### src/rtl/imm_encoder_if.sv
// imm_encoder_if: valid/ready request and response channels of the immediate encoder.
//   in_valid  : request present (master -> slave)
//   in_ready  : encoder can accept a request (slave -> master)
//   in_value  : 32-bit target value to encode
//   in_eop    : extender op the immediate is meant for
//   out_valid : response head valid (slave -> master)
//   out_ready : consumer takes the head (master -> slave)
//   out_imm   : encoded 16-bit immediate
//   out_eop   : echo of the request EOp
//   out_err   : value not representable under out_eop
interface imm_encoder_if;
    logic        in_valid;
    logic        in_ready;
    logic [31:0] in_value;
    logic [1:0]  in_eop;
    logic        out_valid;
    logic        out_ready;
    logic [15:0] out_imm;
    logic [1:0]  out_eop;
    logic        out_err;
    modport master (
        output in_valid, in_value, in_eop, out_ready,
        input  in_ready, out_valid, out_imm, out_eop, out_err
    );
    modport slave (
        input  in_valid, in_value, in_eop, out_ready,
        output in_ready, out_valid, out_imm, out_eop, out_err
    );
endinterface

### src/rtl/imm_encoder.sv
// imm_encoder: inverts the immediate extender, producing the 16-bit immediate that
// expands back to a 32-bit target under a given EOp, with a representability flag.
// Results are queued in a 2-entry FIFO behind a valid/ready handshake.
//   i_clk       : clock, rising edge
//   i_rst_n     : asynchronous active-low reset, discards all queued entries
//   bus         : imm_encoder_if.slave request/response channels
//   o_err_count : saturating count of accepted entries flagged as errors
module imm_encoder #(
    parameter int CNT_W = 16
) (
    input  logic             i_clk,
    input  logic             i_rst_n,
    imm_encoder_if.slave     bus,
    output logic [CNT_W-1:0] o_err_count
);
    typedef struct packed {
        logic [15:0] imm;
        logic [1:0]  eop;
        logic        err;
    } entry_t;
    entry_t           r_mem [2];
    entry_t           r_last;
    entry_t           w_new;
    entry_t           w_head;
    logic             r_wp;
    logic             r_rp;
    logic [1:0]       r_cnt;
    logic [CNT_W-1:0] r_err_count;
    logic [31:0]      w_v;
    logic             w_sx15;
    logic             w_sx17;
    logic             w_push;
    logic             w_pop;
    assign w_v    = bus.in_value;
    // Upper bits must be a pure sign extension of the top immediate bit.
    assign w_sx15 = (&w_v[31:15]) | ~(|w_v[31:15]);
    assign w_sx17 = (&w_v[31:17]) | ~(|w_v[31:17]);
    always_comb begin
        w_new.eop = bus.in_eop;
        w_new.imm = bus.in_eop == 2'b10 ? w_v[31:16] :
                    bus.in_eop == 2'b11 ? w_v[17:2]  : w_v[15:0];
        w_new.err = bus.in_eop == 2'b00 ? ~w_sx15 :
                    bus.in_eop == 2'b01 ? |w_v[31:16] :
                    bus.in_eop == 2'b10 ? |w_v[15:0] : (|w_v[1:0]) | ~w_sx17;
    end
    assign bus.in_ready  = ~r_cnt[1];
    assign bus.out_valid = |r_cnt;
    assign w_push        = bus.in_valid & bus.in_ready;
    assign w_pop         = bus.out_valid & bus.out_ready;
    // An empty FIFO shows the most recently popped entry rather than a stale slot.
    assign w_head        = bus.out_valid ? r_mem[r_rp] : r_last;
    assign bus.out_imm   = w_head.imm;
    assign bus.out_eop   = w_head.eop;
    assign bus.out_err   = w_head.err;
    assign o_err_count   = r_err_count;
    always_ff @(posedge i_clk or negedge i_rst_n) begin
        if (!i_rst_n) begin
            r_mem[0]    <= '0;
            r_mem[1]    <= '0;
            r_last      <= '0;
            r_wp        <= 1'b0;
            r_rp        <= 1'b0;
            r_cnt       <= 2'd0;
            r_err_count <= '0;
        end else begin
            if (w_push) begin
                r_mem[r_wp] <= w_new;
                r_wp        <= ~r_wp;
            end
            if (w_pop) begin
                r_last <= r_mem[r_rp];
                r_rp   <= ~r_rp;
            end
            r_cnt <= r_cnt + {1'b0, w_push} - {1'b0, w_pop};
            if (w_push && w_new.err && !(&r_err_count))
                r_err_count <= r_err_count + 1'b1;
        end
    end
endmodule
### src/flat_wrapper.sv
// flat-port wrapper written by rule: the top's interface ports become plain ports
module imm_encoder_flat 
#(
    parameter int CNT_W = 16
)
  (i_clk, i_rst_n, o_err_count, bus_in_valid, bus_in_value, bus_in_eop, bus_out_ready, bus_in_ready, bus_out_valid, bus_out_imm, bus_out_eop, bus_out_err);
  imm_encoder_if bus_i ();
  input  logic i_clk;
  input  logic i_rst_n;
  output logic [CNT_W-1:0] o_err_count;
  input wire logic [$bits(bus_i.in_valid)-1:0] bus_in_valid;
  input wire logic [$bits(bus_i.in_value)-1:0] bus_in_value;
  input wire logic [$bits(bus_i.in_eop)-1:0] bus_in_eop;
  input wire logic [$bits(bus_i.out_ready)-1:0] bus_out_ready;
  output wire logic [$bits(bus_i.in_ready)-1:0] bus_in_ready;
  output wire logic [$bits(bus_i.out_valid)-1:0] bus_out_valid;
  output wire logic [$bits(bus_i.out_imm)-1:0] bus_out_imm;
  output wire logic [$bits(bus_i.out_eop)-1:0] bus_out_eop;
  output wire logic [$bits(bus_i.out_err)-1:0] bus_out_err;
  assign bus_i.in_valid = bus_in_valid;
  assign bus_i.in_value = bus_in_value;
  assign bus_i.in_eop = bus_in_eop;
  assign bus_i.out_ready = bus_out_ready;
  assign bus_in_ready = bus_i.in_ready;
  assign bus_out_valid = bus_i.out_valid;
  assign bus_out_imm = bus_i.out_imm;
  assign bus_out_eop = bus_i.out_eop;
  assign bus_out_err = bus_i.out_err;
  imm_encoder #(.CNT_W(CNT_W)) u_core (.i_clk(i_clk), .i_rst_n(i_rst_n), .bus(bus_i), .o_err_count(o_err_count));
endmodule
### config.mk
export PLATFORM = ihp-sg13g2
export DESIGN_NAME = imm_encoder_flat
export DESIGN_NICKNAME = d
export VERILOG_FILES = /design/src/rtl/imm_encoder_if.sv /design/src/rtl/imm_encoder.sv /design/src/flat_wrapper.sv
export SDC_FILE = /design/constraint.sdc
export NUM_CORES = 1
export LEC_CHECK = 0
export ABC_AREA = 1
export CAP_MARGIN = 15
export CORE_UTILIZATION = 55
export DETAILED_ROUTE_END_ITERATION = 7
export DONT_BUFFER_PORTS = 1
export GPL_ROUTABILITY_DRIVEN = 0
export GPL_TIMING_DRIVEN = 0
export MAX_ROUTING_LAYER = Metal4
export PLACE_DENSITY = 0.75
export SYNTH_ARGS = -nofsm -noshare
export SYNTH_HDL_FRONTEND = slang
export SYNTH_SLANG_ARGS = --single-unit
### constraint.sdc
create_clock -name i_clk -period 4.3 [get_ports i_clk]
set_input_delay 0.43 -clock i_clk [delete_from_list [all_inputs] [get_ports i_clk]]
set_output_delay 0.43 -clock i_clk [all_outputs]
set_load 0.02 [all_outputs]
Word-level counts from Yosys, hierarchy flattened
Index checks and enable logic that the tools add are counted.

cells by class
  add/subtract/negate cells = 3
  multipliers = 0
  div/mod/pow operators = 0
  magnitude comparators = 3
  equality and inequality tests = 3
  shifts and indexed selects = 0
  mux-type cells = 12
  bitwise gates (word level) = 14
  reductions and logical operators = 14

operator list
  kind                     number
  $mux W19                 5
  $bwmux W38               1
  $mux W16                 2
  $reduce_or A16 Y1        2
  $demux W19 S1            1
  $reduce_and A17 Y1       1
  $reduce_or A17 Y1        1
  $add A16 B1 Y16 const B  1
  $reduce_and A16 Y1       1
  $reduce_and A15 Y1       1
  $reduce_or A15 Y1        1
  $not A1 Y1               7
  $eq A2 B2 Y1 const B     2
  $ge A2 B2 Y1 const B     2
  $not A1 Y2               2
  $reduce_or A2 Y1         2
  $logic_and A1 B1 Y1      3
  $mux W1                  3
  $or A1 B1 Y1             3
  $add A2 B1 Y2            1
  $and A1 B1 Y1            2
  $eq A2 B1 Y1 const B     1
  $logic_not A2 Y1         1
  $lt A2 B1 Y1 const B     1
  other kinds (2)          2

word-level totals
  register bits after elaboration = 77
  latch bits = 0
  RAM bits = 0
  memory bits (read-only) = 0
  bits of input ports = 38
  output and inout port bits = 37
  logic and storage cells = 62
  memories kept = 0

Depth between registers and ports, before layout
Gate-level depths: netlist (run 1).

  word-level depth = 10
  mapped depth = 14
  gate-level depth less buffers = 13

Worst setup path after synthesis (run 1)
OpenSTA, ideal clock, no wires.

  kind = reg2reg
  start point = register u_core.r_err_count[0], in the netlist u_core.o_err_count[0]
  end point = register u_core.r_err_count[4], in the netlist u_core.o_err_count[4]
  arrival = 1589 ps
  required time = 4181 ps
  setup slack = 2593 ps
  stages on the path, launching flop included = 13
  buffers on the path = 2
  period minus slack after synthesis = 1707 ps
  path through = dfrbpq_1 > nand2_2 > nor3_2 > nand4_1 > nor3_2 > nand3_1 > nor3_2 > nand3_1 > buf_4 > nand2_2 > buf_8 > nand2_2 > nand2_2

on the way
  cells in the longest elaborated chain, start to end = 3
  elaborated cells between the ends (all ways) = 4
  those cells by class = add/sub: 1; reduce/logical: 3

ends and longest elaborated chain
  item                                                                     line               source
  from (decl)                                                              imm_encoder.sv:28  logic [CNT_W-1:0] r_err_count;
  from (signal assigned)                                                   imm_encoder.sv:76  r_err_count <= r_err_count + 1'b1;
  parallel branches: the longest is 3 deep, another holds $add A16 B1 Y16  --

Parallel ways; which one is timed is not known.
A chain may end at the register's enable or synchronous reset.

Worst setup path after layout (run 1)
  start point = register u_core.r_err_count[0], in the netlist u_core.o_err_count[0]
  end point = register u_core.r_err_count[6], in the netlist u_core.o_err_count[6]

Same word-level chain as after synthesis.

==> key figures, run 1 <==
Die
  – Io pins: 75
  – Area of the core: 13300 um^2
  – # rows: 30
  – Initial core utilization: 57.3%
  – Die X-Extent: 153 um
  – Die area: 23300 um^2
  – Die Ht: 153 um
  – Tap cells: 0

Global route
  – Metal3 Use GR: 13.1%
  – Via count of the first global-routing pass: 3567
  – Gr usage total: 11.7%
  – Pin count of the biggest net entering global routing: 78
  – Total grt overflow: 0
  – Most congested layer reported by global routing: Metal2
  – Metal4 usage: 0%
  – Initial antenna violation count: 0
  – Grt Metal2 use: 21.5%
  – First-pass GRT wire length: 22.5 mm

Finish
  – Most common cell after layout, fill and taps aside: nand2_1
  – Share of cells above drive strength 1: 8.07%
  – Design Area, Final: 8200 um^2
  – Filler cells: 693
  – Final #Nets: 607
  – Most frequent cells in the layout: nand2_1, dfrbpq_1, o21ai_1
  – Diode count: 0
  – Area Overhead vs Synth: 7.74%

Place
  – Post-place instance area: 7800 um^2
  – Port bufs: 0
  – Hpwl dp: 10.9 mm

Route
  – First DRT Iteration DRCs: 233
  – Final WL: 14.0 mm
  – DRT Pass-1 Iters: 4
  – Metal4 wire length: 451 um
  – DRC violations left: 0
  – Avg WL per Cell: 24.6 um
  – Drt via density: 6.14
  – Via Count: 3501
  – Post-route ant nets: 0
  – WL Metal2: 7.24 mm
  – WL Metal3: 6.31 mm

Synthesis
  – Compound-Gate Fraction of Synth Area: 10.2%
  – Post-synthesis xor/xnor area fraction: 1.72%
  – Average cell area after synthesis: 14.5 um^2
  – Simple-gate share of the synthesized area: 27.1%
  – Yosys warning total: 1
  – Post-synthesis mux area share: 4.53%
  – Synth Register Bits: 77
  – Syn_nets: 563
  – Main combinational cell family by area after synthesis: simple AND/OR/NAND/NOR gates
  – Post-synthesis sequential area ratio: 49.5%
  – Gate Count Post-Synth: 525
  – Netlist cell types: 24
  – Post-Syn Area: 7620 um^2

Clock tree
  – CTS tree: built
  – Cts hold-fix bufs: 0
  – Setup repair bufs after CTS: 0
  – Clk buf depth: 2
  – Clock Root Buffer: buf_4
  – Sink Count: 77
  – CTS resizes: 0
  – Clock latency on the worst-skew pair: 0.34 ns
  – Clock-pin transition on the worst setup and hold timing paths: 0.03 ns
  – H-tree depth: 4
  – CTS Buf Count: 17

STA
  – Crit path time final: 2.34 ns
  – Skew final: 0.00795 ns
  – Unrepaired setup endpoints after global routing: false
  – Count of final setup violators: 0
  – Max-fanout violation count: 1
  – Rel. slew slack: 87.4%
  – Slew @ Worst Pin: 0.317 ns
  – Setup TNS Final: 0 ns
  – Fin. Hold Viols: 0
  – Fin. max-slew vios: 0
  – Max Freq: 0.427 GHz
  – Final period utilization: 54.5%

Pwr
  – Leakage: 0.361 uW
  – Pwr/cell area: 329 nW/um^2
  – Pwr Total: 2700 uW
  – Worst IR drop on VDD: 4.23 mV

Setup path
  – CP startpoint kind: register
  – Critical path arrival: 2.56 ns
  – Worst reg2reg path startpoint: u_core.o_err_count[0]
  – Worst setup path category: reg2reg
  – Crit. End Element: register
  – Required time of the critical path: 4.51 ns
  – Critical Path Fanout Max: 8
  – CP startpoint: u_core.o_err_count[0]

Status
  – Failing checks: fanout limit
  – Status: finished with violations

Run
  – Max Cap Viol: 0

Hold path
  – HP Class: in2async
layout make-up:
type | instances | area (um^2) | area share [%]
clock buffer | 17 | 392 | 4.78
multi-input combinational | 366 | 3320 | 40.4
buffer | 26 | 220 | 2.68
clock inverter | 3 | 16.3 | 0.199
timing repair buffer | 25 | 181 | 2.21
sequential | 77 | 3770 | 46.0
inverter | 56 | 307 | 3.74
final timing paths:
| check | to | slack, ns | cells after the start |
|---|---|---|---|
| min reg2reg | u_core.r_mem[19] | 0.29 | 2 |
| max in group asynchronous | u_core.o_err_count[5] | 4.04 | 0 |
| max reg2reg | u_core.o_err_count[6] | 1.96 | 13 |
| max | u_core.o_err_count[6] | 1.96 | 13 |
| min in group i_clk | u_core.r_mem[20] | 0.26 | 2 |
| min | u_core.r_mem[31] | 0.20 | 0 |
routing by layer:
layer | vias to the layer above | part of all wire, %
Metal1 | 1839 | -
Metal2 | 1591 | 52
Metal3 | 71 | 45
Metal4 | 0 | 3.2
Metal5 | - | 0
through the flow:
stage | utilization (%) | hold slack, ns | setup WS [ns] | std cells
after global placement | 57.3 | 0.280 | 2.32 | 525
after floorplan | - | 0.268 | 2.59 | 525
final | 61.8 | 0.196 | 1.96 | 570
after global routing | 61.8 | 0.184 | 1.77 | 570
after CTS | 61.8 | 0.213 | 1.93 | 570
after detailed placement | 58.7 | 0.281 | 1.94 | 550
critical path, cell delays in order (launching register included):
cell and delay (ns):
dfrbpq_1 0.29, nand2_2 0.11, nor3_2 0.17, nand4_1 0.28, nor3_2 0.20, nand3_1 0.24
nor3_2 0.20, nand3_1 0.11, buf_4 0.11, nand2_2 0.06, buf_8 0.09, buf_1 0.22
nand2_2 0.10, nand2_2 0.04
Yosys cell counts:
cell	n	share of area, %
nor3_1	3	0.36
a21o_1	1	0.17
nand2_1	144	14
nand4_1	5	0.71
nand2_2	22	3.1
buf_8	1	0.31
nor2_1	26	2.5
and3_1	1	0.17
nand3_1	38	4.5
mux2_1	19	4.5
nor4_1	3	0.43
o21ai_1	75	8.9
inv_1	55	3.9
nor3_2	3	0.64
a21oi_1	9	1.1
and2_1	1	0.12
xor2_1	4	0.76
buf_1	23	2.2
nand2b_1	2	0.24
nor2b_1	5	0.60
buf_4	2	0.38
inv_2	1	0.095
dfrbpq_1	77	50
xnor2_1	5	0.95
where the power goes:
| group | total [uW] | switching (uW) | internal (uW) |
|---|---|---|---|
| registers | 1450 | 90.8 | 1360 |
| logic | 786 | 518 | 267 |
| clock network | 461 | 179 | 282 |
cells by family (layout without fill, tap and decap cells):
kind of cell	count (synthesis)	after routing
muxes	19	19
and+or+nand+nor	253	253
DFF	77	77
xor gates and xnor gates	9	9
buffers and inverters	82	127
AOI/OAI and AO/OA	85	85
flip-flops by register name, indices dropped and copies added, names as in the netlist:
signal / cells
u_core.r_mem: 38
u_core.r_last: 19
u_core.o_err_count: 16
u_core.r_cnt: 2
u_core.r_rp: 1
u_core.r_wp: 1
Power figures use the tool's default switching activity.
==> run 2, diff against run 1 <==
clock period = 2.4 ns   (was 4.3 ns; I/O delays follow)
==> run 2 against run 1 <==
Compared with the run above:
- the flow still finishes with violations (fanout limit)
- die area unchanged
- highest routed layer unchanged
- clock-buffer cell count unchanged
- critical path depth unchanged
- cell count up 0.35%
- worst hold slack worse by 0.19 ns
- clock skew about the same
- worst setup slack worse by 1.8 ns
- combinational power up 79%
==> key figures, run 2 (synthesized netlist as in run 1, its figures left out) <==
Setup path
  – Slowest stage delay, CP: 0.29 ns
  – Required time of the critical path: 2.62 ns
  – Number of buffers and inverters on the critical path: 3
  – Critical path arrival: 2.47 ns
  – Critical-path cell list: nand2_2 -> nor3_2 -> nand4_1 -> nor3_2 -> nand3_1 -> nor3_2 -> nand3_1 -> buf_4 -> nand2_2 -> buf_8 -> buf_1 -> nand2_2 -> nand2_2
  – Critical Path Fanout Max: 8
  – Crit. End Element: register
  – Slowest cell on crit path: dfrbpq_1
  – CP startpoint kind: register
  – Worst setup path category: reg2reg
  – Worst path top cell family by delay: simple AND/OR/NAND/NOR gates
  – Most used cell, CP: nand2_2

STA
  – Slew @ Worst Pin: 0.315 ns
  – Crit path time final: 2.25 ns
  – Final period utilization: 93.7%
  – Fin. max-slew vios: 0
  – Skew final: 0.00760 ns
  – Count of final setup violators: 0
  – Setup TNS Final: 0 ns
  – Setup ws final: 0.150 ns
  – Max Freq: 0.444 GHz
  – Unrepaired setup endpoints after global routing: false
  – Rel. slew slack: 87.4%
  – Min Hold Slack: 0.00747 ns
  – Fin. Hold Viols: 0
  – Max-fanout violation count: 1

Clock tree
  – CTS resizes: 0
  – Clock-pin transition on the worst setup and hold timing paths: 0.03 ns
  – H-tree depth: 4
  – CTS Buf Count: 17
  – Clock latency on the worst-skew pair: 0.34 ns
  – Clock Root Buffer: buf_4
  – Sink Count: 77
  – Clk buf depth: 2
  – CTS tree: built

Route
  – Avg WL per Cell: 24.5 um
  – Final WL: 14.0 mm
  – Post-route ant nets: 0
  – First DRT Iteration DRCs: 185
  – Drt via density: 6.10
  – DRT Pass-1 Iters: 4
  – Via Count: 3488
  – DRC violations left: 0

Finish
  – Max reg flops: 38
  – Share of cells above drive strength 1: 8.04%
  – Most common cell after layout, fill and taps aside: nand2_1
  – Diode count: 0
  – Most frequent cells in the layout: nand2_1, dfrbpq_1, o21ai_1
  – Area Overhead vs Synth: 8.05%
  – Design Area, Final: 8230 um^2
  – Layout Utilization: 62.0%
  – Biggest register: u_core.r_mem
  – Final #Nets: 609

Die
  – Initial core utilization: 57.3%
  – Die X-Extent: 153 um
  – # rows: 30
  – Tap cells: 0
  – Area of the core: 13300 um^2
  – Die area: 23300 um^2
  – Die Ht: 153 um
  – Io pins: 75

Global route
  – Pin count of the biggest net entering global routing: 78
  – Via count of the first global-routing pass: 3567
  – First-pass GRT wire length: 22.5 mm
  – Initial antenna violation count: 0
  – Total grt overflow: 0
  – Gr usage total: 11.7%

Pwr
  – Leakage: 0.360 uW
  – Pwr/cell area: 588 nW/um^2
  – Worst IR drop on VDD: 7.59 mV

Place
  – Post-place instance area: 7800 um^2
  – Hpwl dp: 10.9 mm
  – Port bufs: 0
  – Pre-CTS setup slack: 0.0447 ns

Status
  – Status: finished with violations
  – Failing checks: fanout limit

Run
  – Max Cap Viol: 0

Hold path
  – HP Class: in2async
==> run 2: cell count changes in the layout (fill, tap and decap cells not counted), sizes merged <==
cell / delta
buf: +1
dlygate4sd3: +1
==> run 2: layer usage <==
metal	part of all wire, %	vias to the layer above	wire (um)	track usage (%)
Metal2	52	1587	7270	21.5
Metal5	0	-	0	-
Metal3	45	57	6340	13.1
Metal4	2.8	0	392	0
Metal1	-	1844	-	-
==> run 2: through the flow <==
stage,instances,total power (uW)
after global placement,525,3920
final,572,4840
after global routing,572,5110
after CTS,570,4870
after floorplan,525,3640
after detailed placement,550,4040
==> run 2: layout make-up <==
class | count | area, um^2
Clock inverter | 3 | 16.3
Timing Repair Buffer | 27 | 205
Fill cell | 691 | 5050
Inverter | 56 | 307
Multi-Input combinational cell | 366 | 3320
Buffer | 26 | 220
Clock buffer | 17 | 392
Sequential cell | 77 | 3770
==> run 2: final timing paths <==
path / startpoint / end / slack [ns] / cells after the start
max: u_core.o_err_count[0] / u_core.o_err_count[6] / 0.15 / 13
min: i_rst_n / u_core.r_mem[31] / 0.007 / 0
max reg2reg: u_core.o_err_count[0] / u_core.o_err_count[6] / 0.15 / 13
min reg2reg: u_core.r_mem[19] / u_core.r_mem[19] / 0.29 / 2
max in group asynchronous: i_rst_n / u_core.r_mem[32] / 1.90 / 1
min in group i_clk: bus_in_eop[0] / u_core.r_mem[20] / 0.07 / 2
==> run 2: power by group <==
part	internal, uW	switching (uW)
Combinational	480	930
Clock	506	320
Sequential	2440	162
Total	3430	1410
==> run 2: repair_timing <==
item                                    4_1_cts  5_1_grt
hold buffers                                  0        1
endpoints found under the setup margin        0        8
endpoints found under the hold margin         0        5
setup buffers                                 0        1
==> run 3, diff against run 2 <==
CORE_UTILIZATION = 50   (was 55)
PLACE_DENSITY = 0.69   (was 0.75)
==> run 3 against run 2 <==
Compared with the run above:
- power about the same
- the flow still finishes with violations (fanout limit)
- critical endpoint is now u_core.o_err_count[5]
- final area about the same
- maximum frequency grew 7.2%
- utilization down 6.6 points
==> key figures, run 3 (synthesized netlist as in run 1, its figures left out) <==
Global route
  – Gr usage total: 10.9%
  – Pin count of the biggest net entering global routing: 78
  – Initial antenna violation count: 0
  – Via count of the first global-routing pass: 3498
  – Total grt overflow: 0
  – First-pass GRT wire length: 22.7 mm

Pwr
  – Leakage: 0.452 uW
  – Pwr Total: 4840 uW
  – Pwr/cell area: 588 nW/um^2
  – Worst IR drop on VDD: 9.32 mV

Die
  – Area of the core: 14900 um^2
  – Die X-Extent: 158 um
  – Die area: 25100 um^2
  – Die Ht: 158 um
  – Io pins: 75
  – # rows: 32
  – Initial core utilization: 51.2%
  – Tap cells: 0

Clock tree
  – Clk buf depth: 2
  – Clock Root Buffer: buf_4
  – H-tree depth: 4
  – Sink Count: 77
  – CTS Buf Count: 17
  – CTS tree: built
  – Clock-pin transition on the worst setup and hold timing paths: 0.03 ns
  – Clock latency on the worst-skew pair: 0.34 ns

Route
  – Via Count: 3462
  – Avg WL per Cell: 24.6 um
  – DRC violations left: 0
  – WL Metal3: 6.28 mm
  – Metal4 wire length: 600 um
  – First DRT Iteration DRCs: 211
  – WL Metal2: 7.22 mm
  – Final WL: 14.1 mm
  – Post-route ant nets: 0
  – Drt via density: 6.04
  – DRT Pass-1 Iters: 4

Finish
  – Diode count: 0
  – Area Overhead vs Synth: 8.08%
  – Share of cells above drive strength 1: 8.38%
  – Cell Count, Final, Fillers Out: 573
  – Max reg flops: 38
  – Most common cell after layout, fill and taps aside: nand2_1
  – Biggest register: u_core.r_mem
  – Final #Nets: 610
  – Filler cells: 832
  – Design Area, Final: 8230 um^2
  – Most frequent cells in the layout: nand2_1, dfrbpq_1, o21ai_1

Setup path
  – Critical Path Fanout Max: 8
  – Slowest cell on crit path: dfrbpq_1
  – CP startpoint kind: register
  – Critical-path cell list: nand2_2 -> nor3_2 -> nand4_1 -> buf_2 -> nor3_2 -> nand3_1 -> nor3_2 -> nand3_1 -> buf_4 -> nand2_2 -> buf_8 -> buf_2 -> nand2_2 -> nand2_2
  – Worst setup path category: reg2reg
  – Required time of the critical path: 2.61 ns
  – Critical path arrival: 2.31 ns
  – Slowest stage delay, CP: 0.30 ns
  – Crit. End Element: register
  – Most used cell, CP: nand2_2

STA
  – Count of final setup violators: 0
  – Fin. Hold Viols: 0
  – Skew final: 0.00592 ns
  – Max Freq: 0.477 GHz
  – Rel. slew slack: 87.3%
  – Min Hold Slack: 0.00541 ns
  – Slew @ Worst Pin: 0.319 ns
  – Final period utilization: 87.4%
  – Max-fanout violation count: 1
  – Fin. max-slew vios: 0
  – Unrepaired setup endpoints after global routing: false
  – Setup TNS Final: 0 ns
  – Crit path time final: 2.10 ns

Place
  – Post-place instance area: 7800 um^2
  – Cell count after placement: 550
  – Port bufs: 0
  – Hpwl dp: 11.2 mm

Run
  – Max Cap Viol: 0

Status
  – Failing checks: fanout limit
  – Status: finished with violations

Hold path
  – HP Class: in2async
[run 3: cell types whose count changed in the layout (fill, tap and decap cells not counted), sizes merged]
cell	delta
buf	+2
dlygate4sd3	-1
[run 3: routing by layer]
metal | part of all wire [%] | global-route usage [%]
Metal4 | 4.3 | 0.0716
Metal3 | 45 | 12.1
Metal2 | 51 | 20.3
Metal5 | 0 | -
[run 3: cell type report]
| class | instances | area (um^2) | share of cell area, % |
|---|---|---|---|
| Sequential cell | 77 | 3770 | 45.8 |
| Multi-Input combinational cell | 366 | 3320 | 40.3 |
| Clock buffer | 17 | 392 | 4.76 |
| Inverter | 56 | 307 | 3.73 |
| Buffer | 26 | 220 | 2.67 |
| Timing Repair Buffer | 28 | 207 | 2.51 |
| Clock inverter | 3 | 16.3 | 0.198 |
[run 3: report_power, final]
part           internal (uW)  switching [uW]
Combinational            480             919
Sequential              2440             169
Clock                    506             326
Total                   3430            1410
[run 3: final timing paths]
kind,start,to,slack [ns],cells after the start
max,u_core.o_err_count[0],u_core.o_err_count[5],0.30,14
min,i_rst_n,u_core.o_err_count[3],0.005,0
max reg2reg,u_core.o_err_count[0],u_core.o_err_count[5],0.30,14
min reg2reg,u_core.r_wp,u_core.r_wp,0.29,1
max in group asynchronous,i_rst_n,u_core.o_err_count[4],2.33,0
min in group i_clk,bus_in_eop[0],u_core.r_mem[20],0.07,2
[run 3: what timing repair did]
| action | 4_1_cts | 5_1_grt |
|---|---|---|
| hold endpoints to repair | 0 | 0 |
| setup endpoints to repair | 0 | 9 |
| hold buffers | 0 | 0 |
| gates resized for setup | 0 | 1 |
| setup buffers | 0 | 3 |
[run 3: metrics by stage]
step / worst slack, ns / util, %
2_1_floorplan: 0.693 / -
5_1_grt: 0.0704 / 55.4
4_1_cts: 0.0592 / 55.2
6_report: 0.302 / 55.4
3_3_place_gp: 0.425 / 51.2
3_5_place_dp: 0.0826 / 52.5
[run 3: critical path, delay by kind of cell (launching register included)]
kind | cells | cell delay [ns]
and+or+nand+nor | 10 | 1.21
buffers and inverters | 4 | 0.47
DFF | 1 | 0.30
